[src/rtl/stego_addr_sequencer_pkg.sv]
// Shared types and constants for the steganography address sequencer.
// Holds the pass states, the legal bits-per-pixel range and the bit cursor width.
package stego_pkg;

   typedef enum logic [2:0] {
      S_IDLE,
      S_WAIT,
      S_PRIME,
      S_RUN,
      S_DONE
   } state_e;

   localparam int BPP_MIN   = 1;
   localparam int BPP_MAX   = 6;
   localparam int BIT_PTR_W = 5;

   function automatic logic bpp_ok(input logic [2:0] bpp);
      return (int'(bpp) >= BPP_MIN) && (int'(bpp) <= BPP_MAX);
   endfunction

endpackage

[src/rtl/stego_addr_sequencer_if.sv]
// Control/status bundle between the encode-pass controller and the address sequencer.
// The master starts passes and feeds pixel flags; the sequencer (slave) returns the addresses.
interface stego_addr_sequencer_if #(
   parameter int IMG_AW  = 16,
   parameter int DATA_AW = 12
);
   logic               start;
   logic [2:0]         bpp;
   logic               edge_only;
   logic [DATA_AW-1:0] msg_words;
   logic               pix_valid;
   logic               flag_img_start;
   logic               flag_edge;
   logic [IMG_AW-1:0]  img_addr;
   logic [IMG_AW-1:0]  enc_addr;
   logic [DATA_AW-1:0] data_addr;
   logic [4:0]         bit_ptr;
   logic               embed_en;
   logic               busy;
   logic               msg_done;
   logic               done;
   logic               cfg_err;

   modport master (
      output start, bpp, edge_only, msg_words, pix_valid, flag_img_start, flag_edge,
      input  img_addr, enc_addr, data_addr, bit_ptr, embed_en, busy, msg_done, done, cfg_err
   );

   modport slave (
      input  start, bpp, edge_only, msg_words, pix_valid, flag_img_start, flag_edge,
      output img_addr, enc_addr, data_addr, bit_ptr, embed_en, busy, msg_done, done, cfg_err
   );
endinterface

[src/rtl/stego_addr_sequencer_bit_cursor.sv]
// Message bit cursor: walks bpp-sized bit groups through each message word and
// raises msg_done when the word address reaches the latched message length.
module stego_bit_cursor
   import stego_pkg::*;
#(
   parameter int DATA_AW = 12,
   parameter int DATA_W  = 24
) (
   input  logic                 clk,
   input  logic                 rst,
   input  logic                 clear_i,
   input  logic                 clear_empty_i,
   input  logic                 embed_i,
   input  logic [2:0]           bpp_i,
   input  logic [DATA_AW-1:0]   msg_words_i,
   output logic [BIT_PTR_W-1:0] bit_ptr_o,
   output logic [DATA_AW-1:0]   data_addr_o,
   output logic                 msg_done_o
);
   localparam logic [5:0] WORD_BITS = 6'(DATA_W);

   logic [BIT_PTR_W-1:0] bit_ptr_q, bit_ptr_d;
   logic [DATA_AW-1:0]   data_addr_q, data_addr_d, data_inc;
   logic                 msg_done_q, msg_done_d;
   logic [5:0]           lookahead;

   // If the group after this one would not fit, the word tail is padding and we move on.
   assign lookahead = {1'b0, bit_ptr_q} + {2'b00, bpp_i, 1'b0};
   assign data_inc  = data_addr_q + DATA_AW'(1);

   always_comb begin
      bit_ptr_d   = bit_ptr_q;
      data_addr_d = data_addr_q;
      msg_done_d  = msg_done_q;
      if (clear_i) begin
         bit_ptr_d   = '0;
         data_addr_d = '0;
         msg_done_d  = clear_empty_i;
      end else if (embed_i) begin
         if (lookahead > WORD_BITS) begin
            bit_ptr_d   = '0;
            data_addr_d = data_inc;
            if (data_inc == msg_words_i) begin
               msg_done_d = 1'b1;
            end
         end else begin
            bit_ptr_d = bit_ptr_q + BIT_PTR_W'(bpp_i);
         end
      end
   end

   always_ff @(posedge clk) begin
      if (rst) begin
         bit_ptr_q   <= '0;
         data_addr_q <= '0;
         msg_done_q  <= 1'b0;
      end else begin
         bit_ptr_q   <= bit_ptr_d;
         data_addr_q <= data_addr_d;
         msg_done_q  <= msg_done_d;
      end
   end

   assign bit_ptr_o   = bit_ptr_q;
   assign data_addr_o = data_addr_q;
   assign msg_done_o  = msg_done_q;

endmodule

[src/rtl/stego_addr_sequencer.sv]
// Encode-pass address sequencer: pass FSM, header/prime skipping, image and encoder
// address counters, latched pass configuration and the embed enable for the pixel encoder.
module stego_addr_sequencer
   import stego_pkg::*;
#(
   parameter int IMG_AW     = 16,
   parameter int IMG_PIXELS = 65536,
   parameter int DATA_AW    = 12,
   parameter int DATA_W     = 24,
   parameter int PRIME_CYC  = 1
) (
   input logic                   clk,
   input logic                   rst,
   stego_addr_sequencer_if.slave bus
);
   localparam logic [IMG_AW-1:0] IMG_LAST   = IMG_AW'(IMG_PIXELS - 1);
   localparam logic [15:0]       PRIME_LAST = (PRIME_CYC > 0) ? 16'(PRIME_CYC - 1) : 16'd0;

   state_e               state_q;
   logic                 busy_q;
   logic                 done_q;
   logic                 cfg_err_q;
   logic [2:0]           bpp_q;
   logic                 edge_only_q;
   logic [DATA_AW-1:0]   msg_words_q;
   logic [IMG_AW-1:0]    img_addr_q;
   logic [IMG_AW-1:0]    enc_addr_q;
   logic [15:0]          prime_cnt_q;

   logic                 can_start, start_ok, start_bad, last_px, embed_en, msg_done;
   logic [BIT_PTR_W-1:0] bit_ptr;
   logic [DATA_AW-1:0]   data_addr;

   assign can_start = bus.start && ((state_q == S_IDLE) || (state_q == S_DONE));
   assign start_ok  = can_start && bpp_ok(bus.bpp);
   assign start_bad = can_start && !bpp_ok(bus.bpp);
   assign last_px   = (img_addr_q == IMG_LAST);
   assign embed_en  = (state_q == S_RUN) && bus.pix_valid && !msg_done &&
                      (!edge_only_q || bus.flag_edge);

   always_ff @(posedge clk) begin
      if (rst) begin
         state_q     <= S_IDLE;
         busy_q      <= 1'b0;
         done_q      <= 1'b0;
         cfg_err_q   <= 1'b0;
         bpp_q       <= '0;
         edge_only_q <= 1'b0;
         msg_words_q <= '0;
         img_addr_q  <= '0;
         enc_addr_q  <= '0;
         prime_cnt_q <= '0;
      end else begin
         done_q <= 1'b0;
         case (state_q)
            S_IDLE, S_DONE: begin
               state_q <= S_IDLE;
               if (start_ok) begin
                  state_q     <= S_WAIT;
                  busy_q      <= 1'b1;
                  cfg_err_q   <= 1'b0;
                  bpp_q       <= bus.bpp;
                  edge_only_q <= bus.edge_only;
                  msg_words_q <= bus.msg_words;
                  img_addr_q  <= '0;
                  enc_addr_q  <= '0;
                  prime_cnt_q <= '0;
               end else if (start_bad) begin
                  cfg_err_q <= 1'b1;
               end
            end
            S_WAIT: begin
               if (bus.pix_valid) begin
                  if (!last_px) img_addr_q <= img_addr_q + IMG_AW'(1);
                  if (bus.flag_img_start) begin
                     prime_cnt_q <= '0;
                     if (PRIME_CYC == 0) state_q <= S_RUN;
                     else                state_q <= S_PRIME;
                  end
               end
            end
            S_PRIME: begin
               if (bus.pix_valid) begin
                  if (!last_px) img_addr_q <= img_addr_q + IMG_AW'(1);
                  if (prime_cnt_q == PRIME_LAST) state_q <= S_RUN;
                  else                           prime_cnt_q <= prime_cnt_q + 16'd1;
               end
            end
            S_RUN: begin
               // The final pixel ends the pass without wrapping the image address.
               if (bus.pix_valid) begin
                  enc_addr_q <= enc_addr_q + IMG_AW'(1);
                  if (last_px) begin
                     state_q <= S_DONE;
                     busy_q  <= 1'b0;
                     done_q  <= 1'b1;
                  end else begin
                     img_addr_q <= img_addr_q + IMG_AW'(1);
                  end
               end
            end
            default: state_q <= S_IDLE;
         endcase
      end
   end

   stego_bit_cursor #(
      .DATA_AW (DATA_AW),
      .DATA_W  (DATA_W)
   ) u_cursor (
      .clk           (clk),
      .rst           (rst),
      .clear_i       (start_ok),
      .clear_empty_i (bus.msg_words == '0),
      .embed_i       (embed_en),
      .bpp_i         (bpp_q),
      .msg_words_i   (msg_words_q),
      .bit_ptr_o     (bit_ptr),
      .data_addr_o   (data_addr),
      .msg_done_o    (msg_done)
   );

   assign bus.img_addr  = img_addr_q;
   assign bus.enc_addr  = enc_addr_q;
   assign bus.data_addr = data_addr;
   assign bus.bit_ptr   = bit_ptr;
   assign bus.embed_en  = embed_en;
   assign bus.busy      = busy_q;
   assign bus.msg_done  = msg_done;
   assign bus.done      = done_q;
   assign bus.cfg_err   = cfg_err_q;

endmodule

[src/flat_wrapper.sv]
// flat-port wrapper written by rule: the top's interface ports become plain ports
module stego_addr_sequencer_flat import stego_pkg::*;
#(
   parameter int IMG_AW     = 16,
   parameter int IMG_PIXELS = 65536,
   parameter int DATA_AW    = 12,
   parameter int DATA_W     = 24,
   parameter int PRIME_CYC  = 1
)
  (clk, rst, bus_start, bus_bpp, bus_edge_only, bus_msg_words, bus_pix_valid, bus_flag_img_start, bus_flag_edge, bus_img_addr, bus_enc_addr, bus_data_addr, bus_bit_ptr, bus_embed_en, bus_busy, bus_msg_done, bus_done, bus_cfg_err);
  stego_addr_sequencer_if #(.IMG_AW(IMG_AW), .DATA_AW(DATA_AW)) bus_i ();
  input logic clk;
  input logic rst;
  input wire logic [$bits(bus_i.start)-1:0] bus_start;
  input wire logic [$bits(bus_i.bpp)-1:0] bus_bpp;
  input wire logic [$bits(bus_i.edge_only)-1:0] bus_edge_only;
  input wire logic [$bits(bus_i.msg_words)-1:0] bus_msg_words;
  input wire logic [$bits(bus_i.pix_valid)-1:0] bus_pix_valid;
  input wire logic [$bits(bus_i.flag_img_start)-1:0] bus_flag_img_start;
  input wire logic [$bits(bus_i.flag_edge)-1:0] bus_flag_edge;
  output wire logic [$bits(bus_i.img_addr)-1:0] bus_img_addr;
  output wire logic [$bits(bus_i.enc_addr)-1:0] bus_enc_addr;
  output wire logic [$bits(bus_i.data_addr)-1:0] bus_data_addr;
  output wire logic [$bits(bus_i.bit_ptr)-1:0] bus_bit_ptr;
  output wire logic [$bits(bus_i.embed_en)-1:0] bus_embed_en;
  output wire logic [$bits(bus_i.busy)-1:0] bus_busy;
  output wire logic [$bits(bus_i.msg_done)-1:0] bus_msg_done;
  output wire logic [$bits(bus_i.done)-1:0] bus_done;
  output wire logic [$bits(bus_i.cfg_err)-1:0] bus_cfg_err;
  assign bus_i.start = bus_start;
  assign bus_i.bpp = bus_bpp;
  assign bus_i.edge_only = bus_edge_only;
  assign bus_i.msg_words = bus_msg_words;
  assign bus_i.pix_valid = bus_pix_valid;
  assign bus_i.flag_img_start = bus_flag_img_start;
  assign bus_i.flag_edge = bus_flag_edge;
  assign bus_img_addr = bus_i.img_addr;
  assign bus_enc_addr = bus_i.enc_addr;
  assign bus_data_addr = bus_i.data_addr;
  assign bus_bit_ptr = bus_i.bit_ptr;
  assign bus_embed_en = bus_i.embed_en;
  assign bus_busy = bus_i.busy;
  assign bus_msg_done = bus_i.msg_done;
  assign bus_done = bus_i.done;
  assign bus_cfg_err = bus_i.cfg_err;
  stego_addr_sequencer #(.IMG_AW(IMG_AW), .IMG_PIXELS(IMG_PIXELS), .DATA_AW(DATA_AW), .DATA_W(DATA_W), .PRIME_CYC(PRIME_CYC)) u_core (.clk(clk), .rst(rst), .bus(bus_i));
endmodule
[config.mk]
export PLATFORM = ihp-sg13g2
export DESIGN_NAME = stego_addr_sequencer_flat
export DESIGN_NICKNAME = d
export VERILOG_FILES = /design/src/rtl/stego_addr_sequencer_pkg.sv /design/src/rtl/stego_addr_sequencer_if.sv /design/src/rtl/stego_addr_sequencer_bit_cursor.sv /design/src/rtl/stego_addr_sequencer.sv /design/src/flat_wrapper.sv
export SDC_FILE = /design/constraint.sdc
export NUM_CORES = 1
export LEC_CHECK = 0
export BUFFER_PORTS_ARGS = -buffer_cell sg13g2_buf_2
export CAP_MARGIN = 25
export CORE_MARGIN = 20
export CORE_UTILIZATION = 40
export DETAILED_ROUTE_END_ITERATION = 8
export PLACE_DENSITY = 0.6
export SLEW_MARGIN = 20
export SYNTH_ARGS = -nofsm -noshare
export SYNTH_HDL_FRONTEND = slang
export SYNTH_HIERARCHICAL = 1
export SYNTH_SLANG_ARGS = --single-unit
[constraint.sdc]
create_clock -name clk -period 1.42 [get_ports clk]
set_input_delay 0.142 -clock clk [delete_from_list [all_inputs] [get_ports clk]]
set_output_delay 0.142 -clock clk [all_outputs]
set_load 0.01 [all_outputs]
==> results.cfg, run 1 <==
[yosys]
synthesis.instances = 622
synth_top_area_frac = 0.454
synth-xor-area-share = 0.0336
yosysTopAreaCell = dfrbpq_1
synth_mux_area_frac = 0.0365
synth_area_sq_um = 9500
ys_seq_elements = 88
yosys_warnings = 5
synth.distinct_cells = 35
yosysSeqAreaShare = 0.454
syn_avg_cell_area_sq_um = 15.3
synth_compound_area_frac = 0.127
synthTopCellsByArea = dfrbpq_1 45%, a21oi_1 6.2%, nand2_1 5.0%, nor2_1 4.4%, o21ai_1 4.3%
synth_comb_area_leader = simple AND/OR/NAND/NOR gates
yosys.area_share.simple = 0.287

[power_and_ir_drop]
p_clk_frac = 0.390
powerDensity_nw_per_um2 = 533
ir_worst_vdd_v = 0.00471
internal-power_mw = 5.30
pwr-share-comb = 0.072
swShare = 0.172
pwr-share-seq = 0.539
p_switching_mw = 1.10
power.leakage_nw = 751

[critical_path]
endpoint_kind = register
cp_cell_sequence = or4_1 -> o21ai_1 -> a21oi_2 -> o21ai_1 -> buf_8 -> buf_2 -> or3_1 -> a21oi_1
crit_type = reg -> reg
r2r_slack_ps = 60
worstRegToRegCells = 8
worstSetupStartpointType = register
path_buf_inv = 2
cp_max_fo = 8
slowest_delay_ps = 230
critPathArrivalTime_ps = 1540
cp.required_ps = 1600
crit_cells = 8
crit_top_cell = o21ai_1
slowest_stage = or4_1
r2r_start = u_core/u_cursor/bit_ptr_o[1]
path_delay_family = compound AO/OA/AOI/OAI gates
rr_endpoint = u_core/u_cursor/data_addr_o[6]

[final_layout]
diodes = 0
final_util = 0.517
drive_gt1_frac = 0.150
area_growth_pct = 26.4
final_cell_mix = 88 x tiehi, 87 x buf_2, 83 x dfrbpq_1
final_common_cell = tiehi
nets = 876

[sta]
drv_fanout = 1
skew_ps = 2.46
fin_setup_tns_ps = 0
max_slew_margin = 0.888
period_minus_slack_ps = 1360
finalMaxSlewViolations = 0
worst_pin_slew_ps = 281
grt_setup_unrepaired = yes
max_freq_mhz = 734
fin_crit_sh = 0.960
hold_viol = 0
setup_viol = 0

[clock_network]
cts_root_buf = buf_8
cts_tree = done
clk_path_buf_depth = 2
clkTransAtPathRegs_ps = 30
cts_sinks = 88
insertion_delay_ps = 300
cts_htree_levels = 4
cts_made_buffers = 17

[global_routing]
grt_pass1_wl_um = 30500
grt_pass1_vias = 4967
grt_usage = 0.0705
overflow = 0
antenna_found_initial = 0
grt_max_degree = 17

[floorplan]
core_sq_um = 23200
die_y_um = 194
die_x_um = 194
initial_utilization = 0.409
design.die.area_sq_um = 37700
nWellTaps = 0
num_rows = 40
ios = 76

[drt]
ant_nets = 0
wl_per_cell_um = 22.4
vias = 4859
drc_errors = 0
via_per_inst = 5.65
dr.first_iter.drc_count = 183
wl_um = 19200
dr.pass1.iters = 4

[min_path]
min_path_cells = 3
hold_path.class = in -> reg
whs_endpoint = u_core/msg_words_q[7]
hold_path.startpoint = bus_msg_words[7]

[placed_design]
dpl.hpwl_um = 15200
numPortBuffers = 75
place_congestion = 0.515

[run_status]
violations = max-fanout violations
status = complete, but fails checks

[run]
cap_viol_max_count = 0
flip-flops by register name, summed over array words and instances (netlist names), 3 cells and up:
signal                       cells
u_core/prime_cnt_q              16
u_core/u_cursor/data_addr_o     12
u_core/u_cursor/bit_ptr_o        5
u_core/bus.enc_addr             16
u_core/bpp_q                     3
u_core/state_q                   3
u_core/bus.img_addr             16
u_core/msg_words_q              12
kinds of logic (layout without fill, tap and decap cells):
logic type,count (synthesis),count (layout)
buffers and inverters,68,220
DFF,88,88
other,2,88
xor gates and xnor gates,22,22
muxes,19,19
AOI/OAI and AO/OA,126,126
and+or+nand+nor,297,297
final cells by class:
| class | count | area [sq um] |
|---|---|---|
| tie cells | 88 | 639 |
| repair buffers | 164 | 1450 |
| clock inverters | 8 | 43.5 |
| multi-input cells | 464 | 4630 |
| fillers | 1386 | 11200 |
| flip-flops and latches | 88 | 4320 |
| clock buffers | 17 | 749 |
| inverters | 31 | 174 |
stage by stage:
step	cell area, sq um	cells	hold slack (ps)	setup slack, ps	total power, mW
3_3_place_gp	11100	825	296	35.2	3.91
3_5_place_dp	11100	825	291	-62.1	3.92
4_1_cts	11900	852	2.95	25.4	6.44
2_1_floorplan	10100	708	248	59.9	3.77
5_1_grt	12000	860	0.662	-19.7	6.60
6_report	12000	860	21.7	56.9	6.40
worst min-delay path, stage by stage:
cell	delay [ps]
buf_2	60
nand2_1	30
a21oi_1	50
Yosys cell counts:
cell type / n
nor2_1: 57
a22oi_1: 5
nand4_1: 13
or3_2: 2
a221oi_1: 9
or2_1: 9
nand2_1: 66
nand3b_1: 7
inv_1: 30
buf_8: 3
mux2_1: 18
nor2b_1: 6
tiehi: 2
mux2_2: 1
or3_1: 16
nand3_1: 21
nor4_1: 20
inv_4: 1
buf_1: 14
and4_1: 4
and2_1: 22
o21ai_1: 45
nor3_1: 31
a21oi_1: 65
and4_2: 1
nand2b_1: 8
and3_1: 6
or4_1: 5
dfrbpq_1: 88
a21o_1: 2
nor3_2: 3
xnor2_1: 15
xor2_1: 7
buf_2: 11
buf_4: 9
routing by layer:
layer   global-route usage  wire (um)  vias up
Metal1                   -          -     2629
Metal4            0.000239        379        2
Metal5                   0          1        -
Metal2               0.176      10300     2140
Metal3               0.112       8500       88
repair_timing:
item                                    4_1_cts  5_1_grt
setup buffers                                 0        8
resized for setup                             0       15
endpoints found under the setup margin        0       29
hold buffers                                  2        0
hold endpoints to repair                      2        0
worst max-delay path by stage:
stage / start / to
after floorplan: u_core/state_q[1] / u_core/u_cursor/data_addr_o[0]
final: u_core/u_cursor/bit_ptr_o[1] / u_core/u_cursor/data_addr_o[6]
after global placement: bus_bpp[0] / u_core/msg_words_q[10]
after global routing: u_core/u_cursor/bit_ptr_o[1] / u_core/u_cursor/data_addr_o[5]
after detailed placement: bus_bpp[0] / u_core/msg_words_q[10]
after CTS: u_core/u_cursor/bit_ptr_o[1] / u_core/u_cursor/data_addr_o[6]
power groups by stage:
stage | logic, mW | registers (mW) | clock network [mW]
after global routing | 0.513 | 3.45 | 2.64
final | 0.459 | 3.45 | 2.49
after detailed placement | 0.442 | 3.48 | 0
after CTS | 0.448 | 3.45 | 2.55
after global placement | 0.435 | 3.48 | 0
after floorplan | 0.304 | 3.47 | 0
Power figures use the tool's default switching activity.
==> inputs of run 2 (changes only) <==
--- a/config.mk
+++ b/config.mk
@@ -7,8 +7,8 @@
 export LEC_CHECK = 0
 export BUFFER_PORTS_ARGS = -buffer_cell sg13g2_buf_2
 export CAP_MARGIN = 25
-export CORE_MARGIN = 20
 export CORE_UTILIZATION = 40
+export CTS_CLUSTER_DIAMETER = 100
 export DETAILED_ROUTE_END_ITERATION = 8
 export PLACE_DENSITY = 0.6
 export SLEW_MARGIN = 20
==> run 2 against run 1 <==
  * The run still ends with max-fanout violations unresolved
  * Critical path depth unchanged
  * Register-to-register slack is essentially flat
  * Via count is 1.9% higher
  * Cell count grew 1.5%
  * Sequential power barely moved
  * Cell area increased by 0.59%
  * Highest routed layer unchanged
==> results.cfg, run 2 (synthesis gave the netlist of run 1 again) <==
[drt]
dr_wl_metal4_um = 521
drc_errors = 0
wl_um = 19400
via_per_inst = 5.67
drt-metal2-wl_um = 10300
ant_nets = 0
wl_metal3_um = 8500
dr.pass1.iters = 6
top_layer = Metal5
wl_per_cell_um = 22.2
vias = 4949
dr.first_iter.drc_count = 285

[final_layout]
final_area_sq_um = 12100
final_cell_mix = 88 x tiehi, 86 x buf_2, 86 x dfrbpq_1
diodes = 0
nFillCells = 1358
nets = 889
final_common_cell = tiehi
drive_gt1_frac = 0.140
area_growth_pct = 27.1

[clock_network]
clk_path_buf_depth = 2
clkTransAtPathRegs_ps = 30
cts_made_buffers = 17
insertion_delay_ps = 310
cts_tree = done
cts_htree_levels = 4
cts_root_buf = buf_8
cts_sinks = 88

[global_routing]
grt_max_degree = 17
overflow = 0
antenna_found_initial = 0
grt_pass1_wl_um = 31200
grt_pass1_vias = 4974
grt_usage = 0.0741

[run]
cap_viol_max_count = 0

[critical_path]
endpoint_kind = register
rr_endpoint = u_core/u_cursor/data_addr_o[1]
cp-startpoint = u_core/u_cursor/bit_ptr_o[2]
critPathArrivalTime_ps = 1530
r2r_start = u_core/u_cursor/bit_ptr_o[2]
worstSetupStartpointType = register
crit_type = reg -> reg
cp.required_ps = 1600
cp_max_fo = 8
r2r_slack_ps = 70
worstRegToRegCells = 8
cp-endpoint = u_core/u_cursor/data_addr_o[1]

[sta]
worst_pin_slew_ps = 261
fin_setup_tns_ps = 0
hold_viol = 0
max_freq_mhz = 738
fin_crit_sh = 0.954
period_minus_slack_ps = 1350
max_slew_margin = 0.896
drv_fanout = 1
setup_viol = 0
finalMaxSlewViolations = 0
skew_ps = 18.2
worst_slack_ps = 65.7

[placed_design]
numPortBuffers = 75
place_congestion = 0.495
dpl.hpwl_um = 15000
place_area_sq_um = 11000
place_ws_ps = -12.6

[floorplan]
die_x_um = 189
ios = 76
design.die.area_sq_um = 35800
die_y_um = 189
nWellTaps = 0
initial_utilization = 0.409
num_rows = 40
core_sq_um = 23200

[min_path]
hold_path.class = in -> reg

[power_and_ir_drop]
ir_worst_vdd_v = 0.0209
powerDensity_nw_per_um2 = 531
power.leakage_nw = 755
power_mw = 6.42

[run_status]
violations = max-fanout violations
status = complete, but fails checks
==> run 2: worst min path at each step <==
stage / startpoint / endpoint / slack [ps] / depth (start not counted)
global placement: u_core/edge_only_q / u_core/edge_only_q / 290 / 2
global route: rst / u_core/bpp_q[2] / 3 / 2
CTS: rst / u_core/bpp_q[2] / 0.4 / 2
detailed placement: u_core/edge_only_q / u_core/edge_only_q / 290 / 2
floorplan: bus_bpp[0] / u_core/bpp_q[0] / 250 / 2
finish: bus_msg_words[11] / u_core/msg_words_q[11] / 30 / 3
==> run 2: cell type report <==
| cell class | instances | area, sq um | share of cell area |
|---|---|---|---|
| Multi-Input combinational cell | 464 | 4640 | 0.384 |
| Inverter | 31 | 176 | 0.0146 |
| Clock buffer | 17 | 749 | 0.0620 |
| Sequential cell | 88 | 4310 | 0.357 |
| Tie cell | 88 | 639 | 0.0529 |
| Clock inverter | 8 | 43.5 | 0.00361 |
| Timing Repair Buffer | 177 | 1520 | 0.126 |
==> run 2: worst max-delay path: stages (launching register included) <==
cell and delay, ps:
dfrbpq_1 220, or2_1 110, nand4_1 140, a22oi_1 180
o21ai_1 120, buf_8 110, buf_2 100, or3_2 170
a21oi_1 90
==> run 2: layer usage <==
layer	up-vias	track usage
Metal5	-	0
Metal4	4	0.000375
Metal3	110	0.117
Metal2	2192	0.186
Metal1	2643	-
==> run 2: stage by stage <==
stage          std cells   util  hold slack (ps)
2_1_floorplan        708      -              248
3_3_place_gp         826  0.475              291
3_5_place_dp         826  0.475              292
4_1_cts              858  0.513            0.377
5_1_grt              873  0.520             2.95
6_report             873  0.520             28.9
==> run 2: timing repair <==
item | CTS | global route
hold buffers | 6 | 0
hold endpoints to repair | 6 | 0
setup buffers | 1 | 15
pin swaps | 1 | 9
setup endpoints to repair | 3 | 29
gates resized for setup | 0 | 14
==> run 2: where the power goes <==
group          internal, mW  switching, mW  total, mW
logic                 0.180          0.285      0.465
clock network          1.70          0.803       2.51
registers              3.42         0.0262       3.45
